==> src/rtl/lfsr_pkg.sv <==
// Shared definitions for the 8-bit LFSR pattern generator and its checker:
// tap set, next-state function, checker FSM states and hex glyph table.
package lfsr_pkg;

  // Feedback taps are bits 7,5,4,3; feedback enters at bit 7 on a right shift.
  localparam logic [7:0] TAP_MASK = 8'hB8;

  typedef enum logic [1:0] {
    ST_HUNT   = 2'd0,
    ST_VERIFY = 2'd1,
    ST_LOCKED = 2'd2
  } state_t;

  // Hex glyphs, active-high, bit7..0 = a,b,c,d,e,f,g,dp; index 0 is the LSB entry.
  localparam logic [15:0][7:0] SEG_GLYPH = {
    8'h8E, 8'h9E, 8'h7A, 8'h9C, 8'h3E, 8'hEE, 8'hF6, 8'hFE,
    8'hE0, 8'hBE, 8'hB6, 8'h66, 8'hF2, 8'hDA, 8'h60, 8'hFC
  };

  function automatic logic [7:0] nxt(input logic [7:0] x);
    return {^(x & TAP_MASK), x[7:1]};
  endfunction

endpackage

==> src/rtl/seg7_hex.sv <==
// Hex nibble to active-low seven-segment pattern, decimal point held off.
module seg7_hex
  import lfsr_pkg::*;
(
  input  logic [3:0] hex,
  output logic [7:0] seg_n
);

  assign seg_n = ~SEG_GLYPH[hex];

endmodule

==> config.mk <==
export PLATFORM = ihp-sg13g2
export DESIGN_NAME = seg7_hex
export DESIGN_NICKNAME = d
export VERILOG_FILES = /design/src/rtl/lfsr_pkg.sv /design/src/rtl/seg7_hex.sv
export SDC_FILE = /design/constraint.sdc
export NUM_CORES = 1
export LEC_CHECK = 0
export BUFFER_PORTS_ARGS = -buffer_cell sg13g2_buf_2
export CORE_AREA = 24 24 87 90
export DETAILED_ROUTE_END_ITERATION = 8
export DIE_AREA = 0 0 111 114
export PLACE_DENSITY_LB_ADDON = 0.1
export SLEW_MARGIN = 20
export SYNTH_ARGS = -nofsm -noshare
export SYNTH_HDL_FRONTEND = slang
export SYNTH_SLANG_ARGS = --single-unit
==> constraint.sdc <==
create_clock -name vclk -period 1.18
set_input_delay 0.236 -clock vclk [all_inputs]
set_output_delay 0.236 -clock vclk [all_outputs]
set_load 0.01 [all_outputs]
==> ihp-sg13g2_excerpts/config.mk <==
# Some lines of ihp-sg13g2/config.mk
# A value set with ?= is a default, which the design's own settings replace.
export DONT_USE_CELLS += \
sg13g2_lgcp_1 \
sg13g2_sighold \
sg13g2_slgcp_1 \
sg13g2_dfrbp_2
export MIN_ROUTING_LAYER    ?= Metal2
export MAX_ROUTING_LAYER    ?= Metal5
==> ihp-sg13g2_excerpts/tech.lef <==
# Some lines of ihp-sg13g2/lef/sg13g2_tech.lef
LAYER Metal2
  TYPE ROUTING ;
  DIRECTION VERTICAL ;
  PITCH 0.48 ;
  WIDTH 0.20 ;
END Metal2
LAYER Metal3
  TYPE ROUTING ;
  DIRECTION HORIZONTAL ;
  PITCH 0.42 ;
  WIDTH 0.20 ;
END Metal3
LAYER Metal4
  TYPE ROUTING ;
  DIRECTION VERTICAL ;
  PITCH 0.48 ;
  WIDTH 0.20 ;
END Metal4
LAYER Metal5
  TYPE ROUTING ;
  DIRECTION HORIZONTAL ;
  PITCH 0.42 ;
  WIDTH 0.20 ;
END Metal5
# Some lines of ihp-sg13g2/lef/sg13g2_stdcell.lef
SITE CoreSite
  CLASS CORE ;
  SIZE 0.48 BY 3.78 ;
END CoreSite
==> ihp-sg13g2_excerpts/setRC.tcl <==
# Some lines of ihp-sg13g2/setRC.tcl
# kohm/um and pF/um, for estimates until the routed wires are extracted.
set_layer_rc -layer Metal2 -resistance 2.53519E-03 -capacitance 1.69121E-04
set_layer_rc -layer Metal3 -resistance 1.54329E-03 -capacitance 1.82832E-04
set_layer_rc -layer Metal4 -resistance 6.31424E-04 -capacitance 1.66454E-04
set_layer_rc -layer Metal5 -resistance 6.84051E-04 -capacitance 8.57431E-05
set_wire_rc -signal -resistance 2.07259E-03 -capacitance 1.73072E-04
set_wire_rc -clock -resistance 2.48603E-03 -capacitance 1.44812E-04
==> ihp-sg13g2_excerpts/cells.lib <==
/* An excerpt, not the whole library; the values are those that the flow read. Cells: for some kinds
   of gate, the type with the most instances after synthesis. It also covers part of the worst setup
   path after layout. Delay tables are given for some arcs of that path. Everything else is left
   out. */
/* ihp-sg13g2/lib/sg13g2_stdcell_typ_1p20V_25C.lib */
library (sg13g2_stdcell_typ_1p20V_25C) {
  delay_model : table_lookup;
  capacitive_load_unit (1,pf);
  leakage_power_unit : "1pW";
  time_unit : "1ns";
  voltage_unit : "1V";
  input_threshold_pct_fall : 50;
  input_threshold_pct_rise : 50;
  nom_temperature : 25;
  nom_voltage : 1.2;
  output_threshold_pct_fall : 50;
  output_threshold_pct_rise : 50;
  slew_lower_threshold_pct_fall : 20;
  slew_lower_threshold_pct_rise : 20;
  slew_upper_threshold_pct_fall : 80;
  slew_upper_threshold_pct_rise : 80;
  operating_conditions (sg13g2_stdcell_typ_1p20V_25C) {
    process : 1;
    temperature : 25;
    voltage : 1.2;
  }
  lu_table_template (TIMING_DELAY_7x7ds1) {
    variable_1 : input_net_transition;
    variable_2 : total_output_net_capacitance;
  }
  cell (sg13g2_buf_1) {
    area : 7.2576;
    pin (X) {
      direction : "output";
      function : "A";
      timing () {
        related_pin : "A";
        timing_sense : positive_unate;
        timing_type : combinational;
        cell_rise (TIMING_DELAY_7x7ds1) {
          index_1 ("0.0186, 0.0966, 0.174, 0.3294, 0.6408, 1.263, 2.5074");
          index_2 ("0.001, 0.0234, 0.039, 0.0648, 0.108, 0.18, 0.3");
          values ( \
            "0.0497009, 0.115315, 0.158891, 0.230819, 0.350969, 0.551218, 0.884669", \
            "0.0829743, 0.149228, 0.192875, 0.26469, 0.385024, 0.585176, 0.91895", \
            "0.103788, 0.170779, 0.214343, 0.286279, 0.406452, 0.606907, 0.940268", \
            "0.132908, 0.202704, 0.246186, 0.317797, 0.437829, 0.63809, 0.971759", \
            "0.172056, 0.249008, 0.292117, 0.363637, 0.483223, 0.683356, 1.01661", \
            "0.224761, 0.315172, 0.358203, 0.429152, 0.5489, 0.747993, 1.08054", \
            "0.295565, 0.406667, 0.45348, 0.525325, 0.64542, 0.845755, 1.1786" \
          );
        }
      }
    }
    pin (A) {
      direction : "input";
      capacitance : 0.00226339;
    }
  }
  cell (sg13g2_nand2_1) {
    area : 7.2576;
    cell_leakage_power : 81.2456;
    pin (Y) {
      direction : "output";
      function : "!(A*B)";
    }
    pin (A) {
      direction : "input";
      capacitance : 0.00288593;
    }
    pin (B) {
      direction : "input";
      capacitance : 0.00297812;
    }
  }
  cell (sg13g2_nor2b_1) {
    area : 9.072;
    cell_leakage_power : 130.258;
    pin (Y) {
      direction : "output";
      function : "!(A+!B_N)";
      timing () {
        related_pin : "B_N";
        timing_sense : positive_unate;
        timing_type : combinational;
        cell_rise (TIMING_DELAY_7x7ds1) {
          index_1 ("0.0186, 0.0966, 0.174, 0.3294, 0.6408, 1.263, 2.5074");
          index_2 ("0.001, 0.0234, 0.039, 0.0648, 0.108, 0.18, 0.3");
          values ( \
            "0.0718906, 0.203199, 0.292994, 0.441362, 0.689935, 1.10338, 1.79305", \
            "0.105429, 0.236985, 0.327056, 0.475574, 0.724119, 1.13847, 1.82787", \
            "0.126989, 0.258726, 0.348764, 0.49739, 0.746092, 1.15988, 1.85035", \
            "0.15766, 0.290193, 0.380441, 0.529099, 0.777586, 1.19165, 1.88131", \
            "0.199678, 0.335331, 0.425212, 0.574097, 0.822785, 1.23694, 1.92687", \
            "0.257633, 0.399417, 0.489182, 0.638048, 0.887326, 1.3009, 1.99071", \
            "0.33249, 0.488753, 0.578974, 0.728364, 0.977157, 1.39116, 2.08124" \
          );
        }
      }
    }
    pin (A) {
      direction : "input";
      capacitance : 0.00292348;
    }
    pin (B_N) {
      direction : "input";
      capacitance : 0.00226593;
    }
  }
  cell (sg13g2_o21ai_1) {
    area : 9.072;
    cell_leakage_power : 126.64;
    pin (Y) {
      direction : "output";
      function : "!((A1+A2)*B1)";
    }
    pin (A1) {
      direction : "input";
      capacitance : 0.00337155;
    }
    pin (A2) {
      direction : "input";
      capacitance : 0.0033406;
    }
    pin (B1) {
      direction : "input";
      capacitance : 0.00320963;
    }
  }
}
Use of the excerpt's cells after synthesis
Instances and area: o21ai_1 (count 6, area of all instances 54.4 µm²); nor2b_1 (count 5, area of all instances 45.4 µm²); nand2_1 (count 5, area of all instances 36.3 µm²); buf_1 (count 1, area of all instances 7.3 µm²); types not in the excerpt (14) (count 21, area of all instances 234.0 µm²); total (count 38, area of all instances 377.3 µm²).

Cell delays on the worst setup path of the routed design
With extracted wires. A load is pins plus wire; the timer also models wire resistance, so a delay can differ from the table's value at that load.

Path kind: input to output. Arrival at the input port: 0.2360 ns.

Arc by arc: buf_2 (pins A->X, edges rise->rise, input wire delay 0.0000 ns, input transition 0.0001 ns, fanout 8, load 0.0348 pF, cell delay 0.0983 ns, output arrival 0.3344 ns); buf_1 (pins A->X, edges rise->rise, input wire delay 0.0006 ns, input transition 0.0794 ns, fanout 4, load 0.0167 pF, cell delay 0.1219 ns, output arrival 0.4568 ns); nor2b_1 (pins B_N->Y, edges rise->rise, input wire delay 0.0002 ns, input transition 0.0765 ns, fanout 1, load 0.0035 pF, cell delay 0.1114 ns, output arrival 0.5684 ns); a22oi_1 (pins B1->Y, edges rise->fall, input wire delay 0.0000 ns, input transition 0.0527 ns, fanout 1, load 0.0055 pF, cell delay 0.0702 ns, output arrival 0.6387 ns); nand2_1 (pins A->Y, edges fall->rise, input wire delay 0.0000 ns, input transition 0.0772 ns, fanout 1, load 0.0040 pF, cell delay 0.0491 ns, output arrival 0.6879 ns); buf_2 (pins A->X, edges rise->rise, input wire delay 0.0000 ns, input transition 0.0391 ns, fanout 1, load 0.0123 pF, cell delay 0.0831 ns, output arrival 0.7710 ns).

Arrival time: 0.7712 ns. Required time: 0.9440 ns. Slack: 0.1728 ns.

==> metrics.txt <==
largest net degree at the start of global routing 9; WP data arrival 770 ps; fin nets 56; Seq/Total Area, Yosys 0%; Core Util, Final approximately an eighth; Tapcells 0; wire per inst approximately 25 um; comb pwr around 0.000067 W; Layout area overhead 19.71%; maximum VDD drop 642.4 uV; Metal4 wire length 12 um; Ports 12; Worst EP required ~940 ps; core box area 0.003803 mm2; average size of a mapped cell 9.931 um2; Slew HR approximately 95%; Syn Inst Count 38; IO Port Bufs 11; Hold WS 731.9 ps; power share of the combinational group 99.7%; Min Clock Period, post-route 1007 ps; routability cong. ~0.47; antenna-violating nets left 0; first-pass GRT wire length 1965 um; drt via density between 5 and 6; total number of vias 259; ant diodes 0; Hold Crit Start hex[3]; uppermost routed layer Metal4; Sw Share 53.87%; synth unique cells 18; total congestion overflow 0; die width 111 um; CP top delay family buffers and inverters; maximum clock frequency between 900 and 1000 MHz; Buf+Inv Stages, Crit Path 3; vias in the first global route between 200 and 300; crit path cell chain buf_2 > buf_1 > nor2b_1 > a22oi_1 > nand2_1 > buf_2; Synthesis Warnings 0; RSZ-0062 raised after global routing false; Largest Pwr Group combinational logic; Detailed Route WL 1225 um; All-Layer GR Usage 1.364%; Cell Pwr Density roughly 150 mW/mm2; Max stage delay on crit path 120 ps; LEAKAGE 207.5 nW; pins over their fanout limit 0; Slew Viols, Final 0; DR DRC count 0; sequential power 0 W; initial DRC count 27; syn_nets 42; sequential share of power 0%; Hold EP seg_n[1]; sequential cell area 0 um2; Post-Layout Cell Count 50; most frequent CP cell buf_2; initial antenna violation count 0; Metal2 WL between 700 and 800 um; HPWL after detailed placement 1036 um; die area 0.01265 mm2; fraction of layout cells with a size suffix above 1 between 30% and 40%; CP Capture Type primary output; Mapped Area roughly 380 um2; Net Switching 0.00003623 W; Starting Density 9.924%; drt first pass iters 4; post-cts resize count 0; clock buffer count 0; CTS hold repair buffers 0; DP Cell Count 50; Internal just over 0.00003 W; hold path depth 3; fill count 309; period utilization 85.36%; most common cell after layout, fill and taps aside buf_2; final setup fails 0; endpoints failing hold 0; setup bufs post-CTS 0; Max Fanout on Critical Path 8; seq_cells 0; commonest cells after routing, fill and taps aside buf_2 (12), o21ai_1 (6), nor2b_1 (5), nand2_1 (5), buf_1 (4); Max Cap Violations 0; critical path type in2out; slew at the pin with the worst max-slew slack 134.7 ps; status finished, final reports clean; Worst path slowest cell buf_1; Metal3 wire len 505 um; Worst Hold Class in2out; Worst Setup Start Kind primary input; PnR Total Power roughly 0.000067 W; setup TNS 0 ps; Chip Height 114 um; FP Rows 16
-- layer usage --
layer	GRT usage, %	vias up
Metal5	0	-
Metal1	-	148
Metal3	1.819	2
Metal4	0	0
Metal2	3.934	109
-- how the worst max path moves through the flow --
stage           start       end  slack [ps]  cells after the start
5_1_grt        hex[3]  seg_n[4]          60                      6
3_5_place_dp   hex[1]  seg_n[1]         160                      5
6_report       hex[3]  seg_n[4]         170                      6
4_1_cts        hex[1]  seg_n[1]         160                      5
3_3_place_gp   hex[1]  seg_n[2]         160                      6
2_1_floorplan  hex[1]  seg_n[1]         350                      4
-- layout make-up --
type                       instances  area [um2]  share of cell area (%)
tie                                1       7.258                   1.606
inverter                           1       5.443                   1.205
timing repair buffer              16       137.9                   30.52
multi-input combinational         32       301.2                   66.67
-- tightest hold or removal path: cells and delay by family --
family	cells	cell delay, ps
buf+inv	2	180
compound gates	1	80
-- cells in the mapped netlist, drive strengths merged --
cell,instances,area [um2]
a21oi,2,23.59
a22oi,2,21.70
and2,1,10.89
buf,4,63.50
inv,1,5.443
nand2,5,36.29
nand2b,2,18.14
nand3,3,27.22
nor2,3,21.77
nor2b,6,58.06
o21ai,6,54.43
or3,1,14.52
tiehi,1,7.258
xor2,1,14.52
-- stage by stage --
stage / cell area (um2) / worst slack [ps]
6_report: 451.8 / 172.8
5_1_grt: 451.8 / 60.45
4_1_cts: 451.8 / 156.4
3_5_place_dp: 451.8 / 159.4
3_3_place_gp: 451.8 / 158.1
2_1_floorplan: 377.4 / 352.9
-- power by group through the flow --
stage | registers [W] | clock network, W | logic [W]
after global routing | 0 | 0 | 0.0000769
after CTS | 0 | 0 | 0.0000696
after detailed placement | 0 | 0 | 0.0000694
after global placement | 0 | 0 | 0.0000696
after floorplan | 0 | 0 | 0.0000442
-- cells by family after synthesis --
| group | count (synthesis) | share of synthesized area [%] |
|---|---|---|
| other | 1 | 1.923 |
| xor gates and xnor gates | 1 | 3.847 |
| AOI/OAI and AO/OA | 10 | 26.43 |
| and+or+nand+nor | 21 | 49.53 |
| buffers and inverters | 5 | 18.27 |
Note: power is estimated with default switching activity, not from simulation.
